The PDK used here is IHP SG13G2 with a modified .lib file: the timing, capacitance and power values were changed, while the .lef, .gds and wire RC files are unchanged. All results below are for the modified .lib, and differ from what the original PDK gives.

[src/rtl/elevator_pkg.sv]
// Shared elevator control types: door FSM state encoding and default timing constants.
package elevator_pkg;

    typedef enum logic [1:0] {
        ST_IDLE = 2'd0,
        ST_RUN  = 2'd1,
        ST_DONE = 2'd2
    } door_state_e;

    localparam int DOOR_CNT_W        = 4;
    localparam int DOOR_HOLD_DEFAULT = 3;
    localparam int DOOR_PRESCALE     = 1;
    localparam int DOOR_MAX_REOPEN   = 3;

    // A divide-by-1 prescaler still needs a one-bit register.
    function automatic int presc_width(input int presc);
        return (presc > 1) ? $clog2(presc) : 1;
    endfunction

endpackage

[src/rtl/door_tick_gen.sv]
// Tick prescaler: pulses tick_o on the cycle its counter reaches PRESCALE-1 while enabled.
// Clear wins over enable and restarts the tick period from zero.
module door_tick_gen
    import elevator_pkg::*;
#(
    parameter int PRESCALE = DOOR_PRESCALE
) (
    input  logic clk,
    input  logic enable_i,
    input  logic clear_i,
    output logic tick_o
);

    localparam int PW = presc_width(PRESCALE);

    logic [PW-1:0] presc_q;
    logic [PW-1:0] presc_d;

    assign tick_o = enable_i && (presc_q == PW'(PRESCALE - 1));

    always_comb begin
        presc_d = presc_q;
        if (clear_i || tick_o) begin
            presc_d = '0;
        end else if (enable_i) begin
            presc_d = presc_q + PW'(1);
        end
    end

    always_ff @(posedge clk) begin
        presc_q <= presc_d;
    end

endmodule

[src/rtl/door_hold_timer.sv]
// Door hold timer: IDLE/RUN/DONE FSM counting prescaled ticks up to a latched hold length,
// with bounded restarts on hold_req (nudge once exhausted), early close on cancel, one-cycle done pulse.
module door_hold_timer
    import elevator_pkg::*;
#(
    parameter int CNT_W        = DOOR_CNT_W,
    parameter int HOLD_DEFAULT = DOOR_HOLD_DEFAULT,
    parameter int PRESCALE     = DOOR_PRESCALE,
    parameter int MAX_REOPEN   = DOOR_MAX_REOPEN
) (
    input  logic             clk,
    input  logic             reset,
    input  logic             start,
    input  logic [CNT_W-1:0] hold_time,
    input  logic             hold_req,
    input  logic             cancel,
    output logic             door_open,
    output logic             timer_done,
    output logic             nudge,
    output logic [CNT_W-1:0] count
);

    localparam int RW = $clog2(MAX_REOPEN + 1);

    door_state_e      state_q,    state_d;
    logic [CNT_W-1:0] count_q,    count_d;
    logic [CNT_W-1:0] hold_val_q, hold_val_d;
    logic [RW-1:0]    reopen_q,   reopen_d;

    logic tick;
    logic run;
    logic reopen_full;
    logic restart;
    logic launch;

    assign run         = (state_q == ST_RUN);
    assign reopen_full = (reopen_q == RW'(MAX_REOPEN));
    assign restart     = run && hold_req && !reopen_full;
    // start is honoured from IDLE and DONE alike, giving back-to-back door cycles.
    assign launch      = start && !run;

    door_tick_gen #(
        .PRESCALE (PRESCALE)
    ) u_tick_gen (
        .clk      (clk),
        .enable_i (run),
        .clear_i  (!reset || launch || restart),
        .tick_o   (tick)
    );

    always_comb begin
        state_d    = state_q;
        count_d    = count_q;
        hold_val_d = hold_val_q;
        reopen_d   = reopen_q;
        if (launch) begin
            state_d    = ST_RUN;
            count_d    = '0;
            reopen_d   = '0;
            hold_val_d = (hold_time == '0) ? CNT_W'(HOLD_DEFAULT) : hold_time;
        end else begin
            case (state_q)
                ST_IDLE: ;
                ST_RUN: begin
                    // Restart beats cancel, and cancel beats tick, so a cancelled count stays put.
                    if (restart) begin
                        count_d  = '0;
                        reopen_d = reopen_q + RW'(1);
                    end else if (cancel) begin
                        state_d = ST_DONE;
                    end else if (tick) begin
                        count_d = count_q + CNT_W'(1);
                        if (count_d == hold_val_q) begin
                            state_d = ST_DONE;
                        end
                    end
                end
                default: state_d = ST_IDLE;
            endcase
        end
    end

    always_ff @(posedge clk) begin
        if (!reset) begin
            state_q    <= ST_IDLE;
            count_q    <= '0;
            hold_val_q <= CNT_W'(HOLD_DEFAULT);
            reopen_q   <= '0;
        end else begin
            state_q    <= state_d;
            count_q    <= count_d;
            hold_val_q <= hold_val_d;
            reopen_q   <= reopen_d;
        end
    end

    assign door_open  = (state_q != ST_IDLE);
    assign timer_done = (state_q == ST_DONE);
    assign nudge      = door_open && reopen_full;
    assign count      = count_q;

endmodule

[config.mk]
export PLATFORM = ihp-sg13g2
export DESIGN_NAME = door_hold_timer
export DESIGN_NICKNAME = d
export VERILOG_FILES = /design/src/rtl/elevator_pkg.sv /design/src/rtl/door_tick_gen.sv /design/src/rtl/door_hold_timer.sv
export SDC_FILE = /design/constraint.sdc
export NUM_CORES = 1
export LEC_CHECK = 0
export ABC_AREA = 1
export BUFFER_PORTS_ARGS = -buffer_cell sg13g2_buf_2
export CELL_PAD_IN_SITES_DETAIL_PLACEMENT = 1
export CELL_PAD_IN_SITES_GLOBAL_PLACEMENT = 1
export CORE_MARGIN = 24
export CORE_UTILIZATION = 25
export DETAILED_ROUTE_END_ITERATION = 10
export LIB_FILES = /design/modified/sg13g2_stdcell_typ_1p20V_25C.lib
export PLACE_DENSITY = 0.57
export SLEW_MARGIN = 25
export SYNTH_ARGS = -nofsm -noshare
export SYNTH_HDL_FRONTEND = slang
export SYNTH_SLANG_ARGS = --single-unit
[constraint.sdc]
create_clock -name clk -period 0.9 [get_ports clk]
set_clock_uncertainty 0.2 [all_clocks]
set_input_delay 0.09 -clock clk [delete_from_list [all_inputs] [get_ports clk]]
set_output_delay 0.09 -clock clk [all_outputs]
set_load 0.005 [all_outputs]
[ihp-sg13g2_excerpts/config.mk]
# Some lines of ihp-sg13g2/config.mk
# The design's config.mk overrides what is set with ?=.
export DONT_USE_CELLS += \
sg13g2_lgcp_1 \
sg13g2_sighold \
sg13g2_slgcp_1 \
sg13g2_dfrbp_2
export IO_PLACER_V ?= Metal2
export IO_PLACER_H ?= Metal3
export MIN_ROUTING_LAYER    ?= Metal2
export MAX_ROUTING_LAYER    ?= Metal5
[ihp-sg13g2_excerpts/tech.lef]
# Some lines of ihp-sg13g2/lef/sg13g2_tech.lef
LAYER Metal2
  TYPE ROUTING ;
  DIRECTION VERTICAL ;
  PITCH 0.48 ;
  WIDTH 0.20 ;
END Metal2
LAYER Metal3
  TYPE ROUTING ;
  DIRECTION HORIZONTAL ;
  PITCH 0.42 ;
  WIDTH 0.20 ;
END Metal3
LAYER Metal4
  TYPE ROUTING ;
  DIRECTION VERTICAL ;
  PITCH 0.48 ;
  WIDTH 0.20 ;
END Metal4
LAYER Metal5
  TYPE ROUTING ;
  DIRECTION HORIZONTAL ;
  PITCH 0.42 ;
  WIDTH 0.20 ;
END Metal5
# Some lines of ihp-sg13g2/lef/sg13g2_stdcell.lef
SITE CoreSite
  CLASS CORE ;
  SIZE 0.48 BY 3.78 ;
END CoreSite
[ihp-sg13g2_excerpts/setRC.tcl]
# Some lines of ihp-sg13g2/setRC.tcl
# Resistance in kohm and capacitance in pF, per um of wire. Final timing uses extracted values instead.
set_layer_rc -layer Metal2 -resistance 2.53519E-03 -capacitance 1.69121E-04
set_layer_rc -layer Metal3 -resistance 1.54329E-03 -capacitance 1.82832E-04
set_layer_rc -layer Metal4 -resistance 6.31424E-04 -capacitance 1.66454E-04
set_layer_rc -layer Metal5 -resistance 6.84051E-04 -capacitance 8.57431E-05
set_wire_rc -signal -resistance 2.07259E-03 -capacitance 1.73072E-04
set_wire_rc -clock -resistance 2.48603E-03 -capacitance 1.44812E-04
[ihp-sg13g2_excerpts/modified/cells.lib]
/* modified .lib (not the original values) */
/* Excerpt of the modified library that the flow read. It holds, for a selection of cell families,
   the type with the most instances after synthesis (run 1). Some cells of the worst setup path
   after layout (run 1) are included. Delay tables are given for some arcs of that path, cut to the
   rows and columns near its slews and loads. Of an arc's conditions, only those that set its delay
   on the path are kept. Further tables are examples, with their first few index points only. Other
   cells, attributes and tables are omitted. */
/* /design/modified/sg13g2_stdcell_typ_1p20V_25C.lib (modified) */
library (sg13g2_stdcell_typ_1p20V_25C) {
  delay_model : table_lookup;
  capacitive_load_unit (1,pf);
  leakage_power_unit : "1pW";
  time_unit : "1ns";
  voltage_unit : "1V";
  nom_voltage : 1.2;
  power_lut_template (POWER_7x7ds1) {
    variable_1 : input_transition_time;
    variable_2 : total_output_net_capacitance;
  }
  lu_table_template (TIMING_DELAY_7x7ds1) {
    variable_1 : input_net_transition;
    variable_2 : total_output_net_capacitance;
  }
  power_lut_template (passive_POWER_7x1ds1) {
    variable_1 : input_transition_time;
  }
  cell (sg13g2_a21o_1) {
    area : 12.7008;
    cell_leakage_power : 147.215;
    pin (X) {
      direction : "output";
      function : "((A1*A2)+B1)";
      max_capacitance : 0.3;
      timing () {
        related_pin : "A1";
        timing_sense : positive_unate;
        timing_type : combinational;
        when : "!B1";
        cell_fall (TIMING_DELAY_7x7ds1) {
          index_1 ("0.0186, 0.0966");
          index_2 ("0.001, 0.0234, 0.039");
          values ( \
            "0.0745454, 0.126093, 0.155017", \
            "0.0987503, 0.150846, 0.179913" \
          );
        }
      }
    }
    pin (A1) {
      direction : "input";
      capacitance : 0.00301651;
    }
    pin (A2) {
      direction : "input";
      capacitance : 0.00311615;
    }
    pin (B1) {
      direction : "input";
      capacitance : 0.00292111;
    }
  }
  cell (sg13g2_buf_2) {
    area : 9.072;
    pin (X) {
      direction : "output";
      function : "A";
      max_capacitance : 0.6;
      timing () {
        related_pin : "A";
        timing_sense : positive_unate;
        timing_type : combinational;
        cell_rise (TIMING_DELAY_7x7ds1) {
          index_1 ("0.0186, 0.0966, 0.174");
          index_2 ("0.001, 0.0468");
          values ( \
            "0.0499008, 0.11232", \
            "0.0832225, 0.146603", \
            "0.104782, 0.169482" \
          );
        }
      }
    }
    pin (A) {
      direction : "input";
      capacitance : 0.00217399;
    }
  }
  cell (sg13g2_dfrbpq_1) {
    area : 48.9888;
    cell_leakage_power : 428.833;
    pin (Q) {
      direction : "output";
      function : "IQ";
      max_capacitance : 0.3;
    }
    pin (CLK) {
      direction : "input";
      capacitance : 0.00321283;
      internal_power () {
        rise_power (passive_POWER_7x1ds1) {
          index_1 ("0.0186, 0.0966, 0.174");
          values ( \
            "0.0108259, 0.0104473, 0.0104732" \
          );
        }
      }
    }
    pin (D) {
      direction : "input";
      capacitance : 0.00164676;
    }
    pin (RESET_B) {
      direction : "input";
      capacitance : 0.00590053;
    }
    ff (IQ,IQN) {
      clear : "RESET_B'";
      clocked_on : "CLK";
      next_state : "D";
    }
  }
  cell (sg13g2_dfrbpq_2) {
    area : 50.8032;
    pin (Q) {
      direction : "output";
      function : "IQ";
      max_capacitance : 0.6;
      timing () {
        related_pin : "CLK";
        timing_sense : non_unate;
        timing_type : rising_edge;
        cell_fall (TIMING_DELAY_7x7ds1) {
          index_1 ("0.0186, 0.0966");
          index_2 ("0.001, 0.0468");
          values ( \
            "0.116757, 0.160418", \
            "0.143061, 0.186672" \
          );
        }
      }
    }
    pin (CLK) {
      direction : "input";
      capacitance : 0.00322371;
    }
    pin (D) {
      direction : "input";
      capacitance : 0.001651;
    }
    pin (RESET_B) {
      direction : "input";
      capacitance : 0.00595164;
    }
    ff (IQ,IQN) {
      clear : "RESET_B'";
      clocked_on : "CLK";
      next_state : "D";
    }
  }
  cell (sg13g2_inv_1) {
    area : 5.4432;
    cell_leakage_power : 76.8639;
    pin (Y) {
      direction : "output";
      function : "!(A)";
      max_capacitance : 0.3;
      internal_power () {
        related_pin : "A";
        rise_power (POWER_7x7ds1) {
          index_1 ("0.0186, 0.0966, 0.174");
          index_2 ("0.001, 0.0234");
          values ( \
            "0.00141208, 0.00181585", \
            "0.00141167, 0.00159109", \
            "0.0015823, 0.00153929" \
          );
        }
      }
    }
    pin (A) {
      direction : "input";
      capacitance : 0.00318287;
    }
  }
  cell (sg13g2_inv_4) {
    area : 10.8864;
    pin (Y) {
      direction : "output";
      function : "!(A)";
      max_capacitance : 1.2;
      timing () {
        related_pin : "A";
        timing_sense : negative_unate;
        timing_type : combinational;
        cell_rise (TIMING_DELAY_7x7ds1) {
          index_1 ("0.0186, 0.0966");
          index_2 ("0.001, 0.0936");
          values ( \
            "0.011697, 0.0590867", \
            "0.0217462, 0.0887768" \
          );
        }
      }
    }
    pin (A) {
      direction : "input";
      capacitance : 0.0124554;
    }
  }
  cell (sg13g2_nand2_1) {
    area : 7.2576;
    cell_leakage_power : 68.2463;
    pin (Y) {
      direction : "output";
      function : "!(A*B)";
      max_capacitance : 0.3;
      internal_power () {
        related_pin : "B";
        rise_power (POWER_7x7ds1) {
          index_1 ("0.0186, 0.0966");
          index_2 ("0.001, 0.0234");
          values ( \
            "0.00182224, 0.00196007", \
            "0.00167973, 0.0018329" \
          );
        }
      }
    }
    pin (A) {
      direction : "input";
      capacitance : 0.00314566;
    }
    pin (B) {
      direction : "input";
      capacitance : 0.00324615;
    }
  }
  cell (sg13g2_nand3_1) {
    area : 9.072;
    pin (Y) {
      direction : "output";
      function : "!(A*B*C)";
      max_capacitance : 0.3;
      timing () {
        related_pin : "C";
        timing_sense : negative_unate;
        timing_type : combinational;
        cell_fall (TIMING_DELAY_7x7ds1) {
          index_1 ("0.0186, 0.0966, 0.174");
          index_2 ("0.001, 0.0234");
          values ( \
            "0.0394343, 0.132834", \
            "0.0571961, 0.154396", \
            "0.0689234, 0.172626" \
          );
        }
      }
    }
    pin (A) {
      direction : "input";
      capacitance : 0.00313895;
    }
    pin (B) {
      direction : "input";
      capacitance : 0.00328034;
    }
    pin (C) {
      direction : "input";
      capacitance : 0.0032473;
    }
  }
  cell (sg13g2_nand3b_1) {
    area : 12.7008;
    pin (Y) {
      direction : "output";
      function : "!(!A_N*B*C)";
      max_capacitance : 0.3;
      timing () {
        related_pin : "B";
        timing_sense : negative_unate;
        timing_type : combinational;
        cell_fall (TIMING_DELAY_7x7ds1) {
          index_1 ("0.0186, 0.0966");
          index_2 ("0.001, 0.0234");
          values ( \
            "0.0387997, 0.13277", \
            "0.0559093, 0.155898" \
          );
        }
      }
    }
    pin (A_N) {
      direction : "input";
      capacitance : 0.00242259;
    }
    pin (B) {
      direction : "input";
      capacitance : 0.00324067;
    }
    pin (C) {
      direction : "input";
      capacitance : 0.00325893;
    }
  }
  cell (sg13g2_nor2_1) {
    area : 7.2576;
    cell_leakage_power : 75.4604;
    pin (Y) {
      direction : "output";
      function : "!(A+B)";
      max_capacitance : 0.3;
    }
    pin (A) {
      direction : "input";
      capacitance : 0.0031319;
    }
    pin (B) {
      direction : "input";
      capacitance : 0.00300663;
    }
  }
  cell (sg13g2_nor2_2) {
    area : 10.8864;
    pin (Y) {
      direction : "output";
      function : "!(A+B)";
      max_capacitance : 0.3;
      timing () {
        related_pin : "A";
        timing_sense : negative_unate;
        timing_type : combinational;
        cell_rise (TIMING_DELAY_7x7ds1) {
          index_1 ("0.0186, 0.0966, 0.174");
          index_2 ("0.001, 0.0234");
          values ( \
            "0.0378188, 0.101955", \
            "0.060219, 0.131422", \
            "0.0716068, 0.154301" \
          );
        }
      }
    }
    pin (A) {
      direction : "input";
      capacitance : 0.00597742;
    }
    pin (B) {
      direction : "input";
      capacitance : 0.00577245;
    }
  }
  cell (sg13g2_o21ai_1) {
    area : 9.072;
    cell_leakage_power : 121.574;
    pin (Y) {
      direction : "output";
      function : "!((A1+A2)*B1)";
      max_capacitance : 0.3;
      timing () {
        related_pin : "A1";
        timing_sense : negative_unate;
        timing_type : combinational;
        cell_rise (TIMING_DELAY_7x7ds1) {
          index_1 ("0.0186, 0.0966, 0.174");
          index_2 ("0.001, 0.0234");
          values ( \
            "0.0528048, 0.176665", \
            "0.0753252, 0.202265", \
            "0.0899684, 0.224174" \
          );
        }
      }
    }
    pin (A1) {
      direction : "input";
      capacitance : 0.00374242;
    }
    pin (A2) {
      direction : "input";
      capacitance : 0.00370807;
    }
    pin (B1) {
      direction : "input";
      capacitance : 0.00356269;
    }
  }
  cell (sg13g2_or3_1) {
    area : 12.7008;
    cell_leakage_power : 197.515;
    pin (X) {
      direction : "output";
      function : "(A+B+C)";
      max_capacitance : 0.3;
      timing () {
        related_pin : "A";
        timing_sense : positive_unate;
        timing_type : combinational;
        cell_rise (TIMING_DELAY_7x7ds1) {
          index_1 ("0.0186, 0.0966");
          index_2 ("0.001, 0.0234, 0.039");
          values ( \
            "0.0348605, 0.0713864, 0.0949898", \
            "0.0569387, 0.0936776, 0.117259" \
          );
        }
      }
    }
    pin (A) {
      direction : "input";
      capacitance : 0.00215321;
    }
    pin (B) {
      direction : "input";
      capacitance : 0.00209793;
    }
    pin (C) {
      direction : "input";
      capacitance : 0.00199456;
    }
  }
  cell (sg13g2_tiehi) {
    area : 7.2576;
    cell_leakage_power : 67.3567;
    pin (L_HI) {
      direction : "output";
      function : "1";
    }
  }
  cell (sg13g2_xnor2_1) {
    area : 14.5152;
    cell_leakage_power : 297.994;
    pin (Y) {
      direction : "output";
      function : "!(A^B)";
      max_capacitance : 0.3;
      timing () {
        related_pin : "A";
        timing_sense : non_unate;
        timing_type : combinational;
        cell_rise (TIMING_DELAY_7x7ds1) {
          index_1 ("0.0186, 0.0966");
          index_2 ("0.001, 0.0234");
          values ( \
            "0.0353575, 0.12117", \
            "0.0532596, 0.142079" \
          );
        }
      }
    }
    pin (A) {
      direction : "input";
      capacitance : 0.0047223;
    }
    pin (B) {
      direction : "input";
      capacitance : 0.00427418;
    }
  }
}
(results with the modified .lib)
# After elaboration in Yosys (flattened, before gate mapping)

Cells that the tools add are included.
W data, S select, Z words.

Bitwise logic cells: 3
Add/sub/neg operators: 3
Equality and inequality tests: 12
Mux-type cells: 10
Reductions and logical operators: 20

Operators by type and width:

| operator              | count |
|---|---|
| $mux W4               | 4 |
| $ne A3 B2 Y1 const B  | 3 |
| $mux W2               | 4 |
| $ne A4 B2 Y1 const B  | 2 |
| $reduce_and A4 Y1     | 2 |
| $logic_and A1 B1 Y1   | 5 |
| $add A4 B1 Y4 const B | 1 |
| $eq A2 B2 Y1 const B  | 2 |
| $eq A4 B4 Y1          | 1 |
| $logic_not A4 Y1      | 1 |
| $ne A2 B2 Y1 const B  | 2 |
| $pmux W2 S2           | 1 |
| $reduce_bool A2 Y1    | 2 |
| $logic_not A1 Y1      | 3 |
| $logic_or A1 B1 Y1    | 3 |
| $not A1 Y1            | 3 |
| $reduce_and A3 Y1     | 1 |
| $add A2 B1 Y2 const B | 1 |
| $eq A2 B1 Y1 const B  | 1 |
| $logic_not A2 Y1      | 1 |
| $ne A2 B1 Y1 const B  | 1 |
| $reduce_and A2 Y1     | 1 |
| $reduce_or A2 Y1      | 1 |
| $add A1 B1 Y1 const B | 1 |
| $mux W1               | 1 |

Word-level logic and storage cells: 54
Output and inout bits: 7
Flip-flop bits (word level): 13
Input bits: 9

# Depth between registers and ports, before layout

Gate-level depths: netlist (run 1).

Depth in word-level cells: 8
Depth in mapped cells: 10
Depth with buffers taken out: 10

# By module

Synthesis (run 1) repeated with hierarchy kept, for this count alone.

Cells, all modules: 102
Area, all modules: 1397.1 um2

Modules (own cells, without submodules):

| module          | cells each | instances | area each (um2) | seq. area each (um2) |
|---|---|---|---|---|
| door_hold_timer | 94         | 1         | 1297.3          | 587.9 |
| door_tick_gen   | 8          | 1         | 99.8            | 49.0 |

# Worst setup path after synthesis (run 1)

No wires, ideal clock.

Path kind: register -> register
Start: register count_q[0] (netlist: count[0])
End: register state_q[0]
Stages on the path, launching flop included: 10
Path slack: 0.099 ns
Library setup time: 0.080 ns
Arrival: 0.522 ns
Clock period less this slack: 0.801 ns
Data required time: 0.620 ns
Buffers on the path: 0
Cells stage by stage: dfrbpq_1 > xnor2_1 > xnor2_1 > nand2_1 > nor2_1 > nand2_1 > nand2_1 > nand3_1 > nand2_1 > inv_1

Cells in the longest elaborated chain, start to end: 4

RTL lines:

| item                               | RTL line              | RTL |
|---|---|---|
| start, declared                    | door_hold_timer.sv:26 | `logic [CNT_W-1:0] count_q, count_d;` |
| start signal, assigned             | door_hold_timer.sv:91 | `count_q <= count_d;` |
| $add A4 B1 Y4                      | door_hold_timer.sv:72 | `count_d = count_q + CNT_W'(1);` |
| $eq A4 B4 Y1                       | door_hold_timer.sv:73 | `if (count_d == hold_val_q) begin` |
| $ne A4 B2 Y1 (no source line)      | n/a                   |  |
| $reduce_and A4 Y1 (no source line) | n/a                   |  |
| end signal, assigned               | door_hold_timer.sv:90 | `state_q <= state_d;` |
| end, declared                      | door_hold_timer.sv:25 | `door_state_e state_q, state_d;` |

No other way between the ends.
A chain may end at the register's enable or synchronous reset.

# Worst setup path after layout (run 1)

Start: register state_q[1]
End: register count_q[2] (netlist: count[2])

Cells in the longest elaborated chain, start to end: 5
Elaborated cells between the ends (all ways): 11
Classes of those cells: eq/ne (2); mux (1); reduce/logical (8)

RTL lines:

| item                                                                       | RTL line                                     | RTL |
|---|---|---|
| $eq A2 B1 Y1 *                                                             | door_hold_timer.sv:36, door_hold_timer.sv:62 |  |
| $logic_and A1 B1 Y1 (2 in a row)                                           | door_hold_timer.sv:38                        | `assign restart = run && hold_req && !reopen_full;` |
| $ne A2 B1 Y1 (no source line) / $reduce_bool A2 Y1 (equally long branches) | n/a                                          |  |
| $reduce_and A3 Y1 (no source line)                                         | n/a                                          |  |

Every way passes the cells marked *; elsewhere a longest branch is shown, timed or not.

# Cells and area after synthesis (run 1), for the excerpt's cell types

Cells by type:

| cell type                    | count | area (um2) |
|---|---|---|
| inv_1                        | 23    | 125.2 |
| nand2_1                      | 15    | 108.9 |
| dfrbpq_1                     | 13    | 636.9 |
| nand3_1                      | 8     | 72.6 |
| xnor2_1                      | 7     | 101.6 |
| o21ai_1                      | 6     | 54.4 |
| nor2_1                       | 4     | 29.0 |
| a21o_1                       | 2     | 25.4 |
| nor2_2                       | 2     | 21.8 |
| nand3b_1                     | 1     | 12.7 |
| or3_1                        | 1     | 12.7 |
| inv_4                        | 1     | 10.9 |
| tiehi                        | 1     | 7.3 |
| types not in the excerpt (8) | 13    | 132.5 |
| total                        | 97    | 1351.7 |

# Worst setup path after layout (run 1), arc by arc

Extracted parasitics: loads include the wires, and delays are computed at the effective capacitance, not at the whole load.

Path kind: register -> register
Launch clock arrival: 0.1604 ns

Arcs:

| cell type | arc      | transitions  | input wire delay (ns) | input transition (ns) | load (pF) | cell delay (ns) |
|---|---|---|---|---|---|---|
| dfrbpq_2  | CLK -> Q | rise -> fall | 0.0000                | 0.0501                | 0.0155    | 0.1412 |
| inv_4     | A -> Y   | fall -> rise | 0.0001                | 0.0257                | 0.0151    | 0.0200 |
| nand3b_1  | B -> Y   | rise -> fall | 0.0001                | 0.0164                | 0.0142    | 0.0932 |
| nor2_2    | A -> Y   | fall -> rise | 0.0002                | 0.0954                | 0.0193    | 0.1178 |
| buf_2     | A -> X   | rise -> rise | 0.0002                | 0.0948                | 0.0067    | 0.0903 |
| nand3_1   | C -> Y   | rise -> fall | 0.0001                | 0.0255                | 0.0038    | 0.0527 |
| a21o_1    | A1 -> X  | fall -> fall | 0.0000                | 0.0420                | 0.0052    | 0.0915 |
| inv_1     | A -> Y   | fall -> rise | 0.0001                | 0.0271                | 0.0029    | 0.0198 |

Arrival: 0.7878 ns
Data required time: 0.7818 ns
Path slack: -0.0060 ns

(results with the modified .lib)
==> reports/summary.txt, run 1 <==
Syn Inst Count: 97
Seq/Total Area, Yosys: 0.4711
failing checks: hold timing, setup timing
leakage dissipation: 0.2254 µW
post-route ant nets: 0
max-fanout violation count: 0
gp weighted congestion: 0.4997
row cnt: 18
family with the most delay on the worst path: simple AND/OR/NAND/NOR gates
minimum clock period: 0.9060 ns
Rel. slew slack: 0.9129
Worst-Margin Slew: 0.2184 ns
Clk Latency, worst-skew pair: 0.16 ns
Via density: 4.672
CTS sink count: 13
Post-Syn Area: 1352 µm²
Crit-path slowest cell: dfrbpq_2
GR Util Metal4: 0
input/output buffers: 15
final WL: 2703 µm
die width: 121.5 µm
r2r startpoint: state_q[1]
n_taps: 0
GR Layer Usage Metal3: 0.04539
WHS: -0.1239 ns
RSZ-0062 raised after global routing: yes
Worst Path Max Fanout: 4
vias in the first global route: 704
core box area: 4997 µm²
total number of vias: 640
CP Launch Type: flip-flop
die area: 14770 µm²
most common cell after layout, fill and taps aside: inv_1
Final Hold Vio Count: 10
Inst Count DP: 126
Yosys reg bits: 13
fmax: 1.104 GHz
CP Buf/Inv Count: 3
final setup vio count: 1
post-synthesis cell type count: 21
Worst Path Arrival: 0.79 ns
grt total ovfl: 0
detailed-placement wirelength estimate: 2161 µm
TritonCTS Buffers: 3
Die Y: 121.5 µm
YS warnings: 1
hold-fix buffer count after cts: 2
Diodes inserted: 0
H-tree depth: 1
outcome: finished with violations
pwr dens: 713.2 nW/µm²
drt wl/cell: 19.73 µm
CP peak stage delay: 0.14 ns
setup slack after layout: -0.006019 ns
Synth area leaders: dfrbpq_1 (47%), inv_1 (9.3%), nand2_1 (8.1%)
maximum VDD drop: 3.566 mV
final instance area: 1725 µm²
Worst-path clk slew: 0.05 ns
critical path startpoint: state_q[1]
pre-CTS setup slack: -0.009463 ns
max cap viols: 0
Hold Path Origin: reset
Crit. End Element: flip-flop
Crit path required time: 0.78 ns
Final nets: 147
share of cells above drive strength 1: 0.2409
DRT iter0 DRCs: 25
router iterations before antenna repair: 3
Metal2 Use GR: 0.06465
Root Driver: buf_4
dpl cell area: 1591 µm²
largest area contributor in the netlist: dfrbpq_1
Synth top area share: 0.4711
Post-Layout Cell Count: 137
most used routing layer: Metal2
initial antenna violation count: 0
Tightest Hold Check Type: in -> reg
largest net degree at the start of global routing: 8
CTS max path bufs: 2
fill cell count: 385
first-pass GRT wire length: 4183 µm
overall global routing resource usage: 0.02696
CP cell instances: inv_4 -> nand3b_1 -> nor2_2 -> buf_2 -> nand3_1 -> a21o_1 -> inv_1
Remaining DRCs: 0
Final Max Tran Viols: 0
Initial Util: 0.2705
commonest cells after routing, fill and taps aside: inv_1 (24), buf_2 (17), nand2_1 (15)
Tcrit/Tclk final: 1.007
P&R area growth vs syn: 27.65%
Mean Syn Cell Area: 13.94 µm²
critical path class: reg -> reg
I/O pins: 16
CTS tree: done
## synth_stat cells
master    instances
a21o_1            2
dfrbpq_1         13
inv_1            23
inv_2             3
inv_4             1
nand2_1          15
nand2_2           2
nand2b_1          3
nand3_1           8
nand3b_1          1
nand4_1           1
nor2_1            4
nor2_2            2
nor3_1            1
nor3_2            1
nor4_1            1
o21ai_1           6
or3_1             1
tiehi             1
xnor2_1           7
xor2_1            1
## per-stage QoR
step / util / hold slack [ns] / TNS, ns / power (µW)
floorplan: - / -0.05303 / 0 / 886.1
global placement: 0.3184 / -0.01386 / -0.03369 / 936.0
detailed placement: 0.3184 / -0.01344 / -0.01390 / 937.6
CTS: 0.3373 / -0.1290 / 0 / 1234
global route: 0.3453 / -0.1229 / -0.2420 / 1285
finish: 0.3453 / -0.1239 / -0.006019 / 1231
## path summary, 6_finish.rpt
kind | to | slack [ns] | depth (start not counted)
hold / removal | state_q[0] | -0.12 | 3
hold reg to reg | hold_val_q[3] | 0.02 | 2
setup reg to reg | count[2] | -0.006 | 7
setup / recovery | count[2] | -0.006 | 7
## registers in the layout (all words and copies together) (netlist names)
signal              flops
u_tick_gen.presc_q      1
state_q                 2
count                   4
reopen_q                2
hold_val_q              4
## worst reg2reg max path, stage delays in order, from the launching register on
cell and delay, ns:
dfrbpq_2 0.14, inv_4 0.02, nand3b_1 0.09, nor2_2 0.12, buf_2 0.09, nand3_1 0.05
a21o_1 0.09, inv_1 0.02
## cells by family (layout without fill, tap and decap cells)
group / Yosys count / in the layout / share of synthesized area
and+or+nand+nor: 40 / 40 / 0.2617
buffers and inverters: 27 / 55 / 0.1168
DFF: 13 / 13 / 0.4711
AOI/OAI and AO/OA: 8 / 8 / 0.05906
xor gates and xnor gates: 8 / 8 / 0.08591
other: 1 / 13 / 0.005369
## routing by layer
| layer | up-vias | wire (µm) |
|---|---|---|
| Metal3 | 0 | 1253 |
| Metal2 | 270 | 1450 |
| Metal5 | - | 0 |
| Metal1 | 370 | - |
| Metal4 | 0 | 0 |
## final cells by class
class / count / area, µm² / area share
sequential: 13 / 640.5 / 0.3712
multi-input combinational: 56 / 560.6 / 0.3249
timing repair buffer: 24 / 223.2 / 0.1293
inverter: 27 / 157.9 / 0.09148
tie: 13 / 94.35 / 0.05468
clock buffer: 3 / 43.55 / 0.02524
clock inverter: 1 / 5.443 / 0.003155
## repair_timing
action | CTS | global route
pin swaps | 3 | 4
endpoints found under the setup margin | 2 | 8
hold endpoints to repair | 11 | 10
gates resized for setup | 2 | 3
setup buffers | 1 | 4
## power by group
group / switching, µW / internal [µW]
clock network: 147 / 143
registers: 11.8 / 786
logic: 80.2 / 62.0
No activity file was read; power rests on OpenSTA's default activity.
==> run 2: changes to the inputs <==
--- a/config.mk
+++ b/config.mk
@@ -12,6 +12,7 @@
 export CORE_MARGIN = 24
 export CORE_UTILIZATION = 25
 export DETAILED_ROUTE_END_ITERATION = 10
+export HOLD_SLACK_MARGIN = 0.05
 export LIB_FILES = /design/modified/sg13g2_stdcell_typ_1p20V_25C.lib
 export PLACE_DENSITY = 0.57
 export SLEW_MARGIN = 25
==> constraint.sdc (replaced) <==
create_clock -name clk -period 0.9 [get_ports clk]
set_clock_uncertainty 0.2 [all_clocks]
set_input_delay 0.09 -clock clk [delete_from_list [all_inputs] [get_ports clk]]
set_output_delay 0.09 -clock clk [all_outputs]
set_load 0.02 [all_outputs]
(results with the modified .lib)
==> run 2 against run 1 <==
The flow still finishes with violations (hold timing, setup timing). Register-to-register slack is essentially flat. Via count is the same. Clock power is essentially flat. Sequential power is essentially flat. Fmax is the same. Combinational power grew 5%. Total power grew 0.54%. Worst hold slack is the same. Critical path depth is the same. Global-route usage is the same.
==> reports/summary.txt, run 2 (synthesis gave the netlist of run 1 again) <==
outcome: finished with violations
failing checks: hold timing, setup timing
Hold Path Origin: reset
CTS tree: done
CTS sink count: 13
H-tree depth: 1
Post-Layout Cell Count: 137
commonest cells after routing, fill and taps aside: inv_1 (24), buf_2 (17), nand2_1 (15)
initial antenna violation count: 0
row cnt: 18
Inst Count DP: 126
family with the most delay on the worst path: simple AND/OR/NAND/NOR gates
input/output buffers: 15
first-pass GRT wire length: 4183 µm
largest net degree at the start of global routing: 8
max-fanout violation count: 0
total number of vias: 640
Switching Fraction: 0.1987
final setup vio count: 1
Flop pwr share: 0.645
Logic pwr share: 0.120
fill cell count: 385
multi-input logic area: 560.6 µm²
post-route ant nets: 0
Worst Path Arrival: 0.79 ns
Worst-path clk slew: 0.05 ns
most common cell after layout, fill and taps aside: inv_1
Remaining DRCs: 0
Root Driver: buf_4
router iterations before antenna repair: 3
hold-fix buffer count after cts: 2
depth of the most critical reg-to-reg path: 7
r2r startpoint: state_q[1]
I/O pins: 16
Clk Latency, worst-skew pair: 0.16 ns
setup slack after layout: -0.006019 ns
overall global routing resource usage: 0.02696
Clk pwr share: 0.235
detailed-placement wirelength estimate: 2161 µm
n_taps: 0
grt total ovfl: 0
Register Area: 640.5 µm²
Pint: 991.2 µW
critical path class: reg -> reg
P&R area growth vs syn: 27.65%
die area: 14770 µm²
CP cell instances: inv_4 -> nand3b_1 -> nor2_2 -> buf_2 -> nand3_1 -> a21o_1 -> inv_1
DRT iter0 DRCs: 25
gp weighted congestion: 0.4997
worst reg2reg path endpoint: count[2]
Worst Path Max Fanout: 4
Initial Util: 0.2705
drt wl/cell: 19.73 µm
Hold Path End: state_q[0]
Crit-path slowest cell: dfrbpq_2
Final nets: 147
hold path cells: 3
WHS: -0.1239 ns
Die Y: 121.5 µm
register-to-register path setup slack: -0.006 ns
RSZ-0062 raised after global routing: yes
Crit path required time: 0.78 ns
maximum VDD drop: 3.569 mV
minimum clock period: 0.9060 ns
final instance area: 1725 µm²
Diodes inserted: 0
pwr dens: 717.0 nW/µm²
TritonCTS Buffers: 3
max cap viols: 0
vias in the first global route: 704
core box area: 4997 µm²
Final Max Tran Viols: 0
final WL: 2703 µm
switching pwr: 245.8 µW
CP peak stage delay: 0.14 ns
CP Launch Type: flip-flop
Tcrit/Tclk final: 1.007
share of cells above drive strength 1: 0.2409
CP Buf/Inv Count: 3
leakage dissipation: 0.2254 µW
Via density: 4.672
fmax: 1.104 GHz
Worst-Margin Slew: 0.2184 ns
CTS max path bufs: 2
Tightest Hold Check Type: in -> reg
die width: 121.5 µm
dpl cell area: 1591 µm²
Crit. End Element: flip-flop
Final Hold Vio Count: 10
Rel. slew slack: 0.9129
[run 2: cell counts in the layout (fill, tap and decap cells not counted)]
No cell type changed its count.
[run 2: worst reg2reg max path: stages (launching register included)]
cell	delay (ns)
dfrbpq_2	0.14
inv_4	0.02
nand3b_1	0.09
nor2_2	0.12
buf_2	0.09
nand3_1	0.05
a21o_1	0.09
inv_1	0.02
[run 2: final cells by class]
type | instances | area share
Sequential cell | 13 | 0.3712
Multi-Input combinational cell | 56 | 0.3249
Timing Repair Buffer | 24 | 0.1293
Inverter | 27 | 0.09148
Tie cell | 13 | 0.05468
Clock buffer | 3 | 0.02524
Clock inverter | 1 | 0.003155
[run 2: power by group through the flow]
stage               sequential, µW  clock [µW]  combinational, µW
CTS                            797         302                143
global route                   799         325                167
floorplan                      806           0               86.9
global placement               806           0                136
finish                         798         291                149
detailed placement             807           0                137
[run 2: routing by layer]
metal   vias to the layer above  global-route usage  wire, µm
Metal1                      370                   -         -
Metal2                      270             0.06465      1450
Metal3                        0             0.04539      1253
Metal4                        0                   0         0
Metal5                        -                   0         0
[run 2: how the worst max path moves through the flow]
stage / slack (ns) / depth (start not counted) / to / from
floorplan: 0.06 / 9 / state_q[0] / count[0]
CTS: 0.002 / 9 / state_q[0] / state_q[0]
detailed placement: -0.009 / 9 / state_q[0] / count[0]
finish: -0.006 / 7 / count[2] / state_q[1]
global placement: -0.02 / 9 / state_q[0] / count[0]
global route: -0.07 / 7 / count[2] / state_q[1]
[run 2: per-stage QoR]
step	total power (µW)	worst slack, ns	setup TNS [ns]	hold WS, ns	utilization
after detailed placement	944.2	-0.009463	-0.01390	-0.01344	0.3184
after floorplan	892.6	0.06001	0	-0.05303	-
final	1237	-0.006019	-0.006019	-0.1239	0.3453
after CTS	1241	0.002198	0	-0.1290	0.3373
after global placement	942.6	-0.01694	-0.03369	-0.01386	0.3184
after global routing	1291	-0.06553	-0.2420	-0.1229	0.3453
[run 2: repair_timing]
action,4_1_cts,5_1_grt
setup buffers,1,4
hold endpoints to repair,13,12
pin swaps,3,4
endpoints found under the setup margin,2,8
resized for setup,2,3
==> run 3: changes to the inputs <==
--- a/config.mk
+++ b/config.mk
@@ -9,11 +9,12 @@
 export BUFFER_PORTS_ARGS = -buffer_cell sg13g2_buf_2
 export CELL_PAD_IN_SITES_DETAIL_PLACEMENT = 1
 export CELL_PAD_IN_SITES_GLOBAL_PLACEMENT = 1
-export CORE_MARGIN = 24
+export CORE_MARGIN = 25
 export CORE_UTILIZATION = 25
 export DETAILED_ROUTE_END_ITERATION = 10
 export HOLD_SLACK_MARGIN = 0.05
 export LIB_FILES = /design/modified/sg13g2_stdcell_typ_1p20V_25C.lib
+export MAX_ROUTING_LAYER = Metal4
 export PLACE_DENSITY = 0.57
 export SLEW_MARGIN = 25
 export SYNTH_ARGS = -nofsm -noshare
(results with the modified .lib)
==> run 3 against run 2 <==
The flow still finishes with violations (hold timing, setup timing). Critical path type is now in -> reg. Non-clock buffer count unchanged. Largest power group unchanged. Largest cell class unchanged. Clock-buffer cell count stayed put. First-iteration DRC count fell by 20%. Flip-flop and latch count is the same. Worst setup slack improved by 0.0013 ns. Combinational power increased by 3%.
==> reports/summary.txt, run 3 (synthesis gave the netlist of run 1 again) <==
max-fanout violation count: 0
minimum clock period: 0.9047 ns
total number of vias: 633
drt wl/cell: 19.20 µm
Final nets: 147
die width: 123.5 µm
outcome: finished with violations
Crit. End Element: flip-flop
DRT iter0 DRCs: 20
Clk Latency, worst-skew pair: 0.16 ns
final instance area: 1744 µm²
RSZ-0062 raised after global routing: yes
dpl cell area: 1598 µm²
CP Launch Type: input port
total power: 1226 µW
Rel. slew slack: 0.9283
hold path cells: 3
register-to-register path setup slack: 0.02 ns
TritonCTS Buffers: 3
Crit-path slowest cell: dlygate4sd3_1
depth of the most critical reg-to-reg path: 9
Worst Path Max Fanout: 3
Crit path required time: 0.78 ns
H-tree depth: 1
post-route ant nets: 0
Tcrit/Tclk final: 1.005
Worst Path Arrival: 0.78 ns
Tightest Hold Check Type: in -> reg
critical path class: in -> reg
Final Max Tran Viols: 0
share of cells above drive strength 1: 0.2409
detailed-placement wirelength estimate: 2143 µm
DR WL Metal3: 1150 µm
CP peak stage delay: 0.35 ns
CP cell instances: buf_2 -> dlygate4sd3_1 -> nor2_2 -> buf_2 -> xor2_1 -> nand2_1 -> inv_1
WL Metal4: 17 µm
router iterations before antenna repair: 4
Initial Util: 0.2580
gp weighted congestion: 0.5657
Worst-path clk slew: 0.04 ns
grt total ovfl: 0
final core occ: 0.3328
die area: 15260 µm²
final setup vio count: 1
max cap viols: 0
Critical Path Sink: count[0]
CTS max path bufs: 2
core box area: 5240 µm²
fmax: 1.105 GHz
final WL: 2630 µm
failing checks: hold timing, setup timing
CTS tree: done
most common cell after layout, fill and taps aside: inv_1
pwr dens: 703.2 nW/µm²
P&R area growth vs syn: 28.99%
r2r startpoint: state_q[1]
overall global routing resource usage: 0.03539
maximum VDD drop: 3.302 mV
setup slack after layout: -0.004693 ns
leakage dissipation: 0.2430 µW
DRT Metal2 WL: 1462 µm
largest net degree at the start of global routing: 8
I/O pins: 16
fill cell count: 398
vias in the first global route: 712
first-pass GRT wire length: 4399 µm
Die Y: 123.5 µm
Worst path most repeated cell: buf_2
Worst-Margin Slew: 0.1797 ns
WHS: -0.1299 ns
setup TNS: -0.004693 ns
initial antenna violation count: 0
n_taps: 0
row cnt: 19
Remaining DRCs: 0
Diodes inserted: 0
worst reg2reg path endpoint: state_q[1]
Final Hold Vio Count: 6
commonest cells after routing, fill and taps aside: inv_1 (24), buf_2 (16), nand2_1 (13), tiehi (13), dfrbpq_1 (12)
input/output buffers: 15
critical path startpoint: cancel
CTS sink count: 13
Root Driver: buf_4
Via density: 4.620
-- run 3: through the flow --
step / cells / worst slack, ns
after floorplan: 109 / 0.06001
after global placement: 127 / -0.01146
after detailed placement: 127 / -0.009301
after CTS: 135 / 0.001152
after global routing: 137 / -0.05796
final: 137 / -0.004693
-- run 3: cell type report --
class	count	area (µm²)	share of cell area
Inverter	27	157.9	0.09053
Timing Repair Buffer	24	239.5	0.1374
Clock inverter	1	5.443	0.003122
Sequential cell	13	638.7	0.3663
Clock buffer	3	43.55	0.02497
Tie cell	13	94.35	0.05411
Multi-Input combinational cell	56	564.3	0.3236
-- run 3: worst min-delay path by stage --
| stage | startpoint | endpoint | slack [ns] |
|---|---|---|---|
| global route | reset | state_q[0] | -0.13 |
| finish | hold_time[2] | hold_val_q[2] | -0.13 |
| floorplan | reset | state_q[0] | -0.05 |
| CTS | hold_time[2] | hold_val_q[2] | -0.13 |
| detailed placement | u_tick_gen.presc_q | u_tick_gen.presc_q | -0.02 |
| global placement | u_tick_gen.presc_q | u_tick_gen.presc_q | -0.01 |
-- run 3: what timing repair did --
item | in CTS | in global routing
hold buffers | 3 | 1
gates resized for setup | 2 | 4
endpoints found under the hold margin | 13 | 10
setup buffers | 1 | 2
pin swaps | 3 | 8
endpoints found under the setup margin | 2 | 10
-- run 3: report_power, final --
part | switching, µW | total, µW | internal (µW)
Sequential | 11.0 | 797 | 785
Combinational | 87.4 | 154 | 66.3
Clock | 133 | 276 | 143
-- run 3: critical path, delay by kind of cell --
family,cells,cell delay (ns)
buffers and inverters,4,0.51
AND/OR/NAND/NOR,2,0.12
XOR/XNOR,1,0.06
-- run 3: layer usage --
metal   vias up  GRT usage  part of all wire
Metal1      370          -                 -
Metal2      255    0.06369              0.56
Metal3        8    0.04086              0.44
Metal4        0          0            0.0065
Metal5        -          -                 0
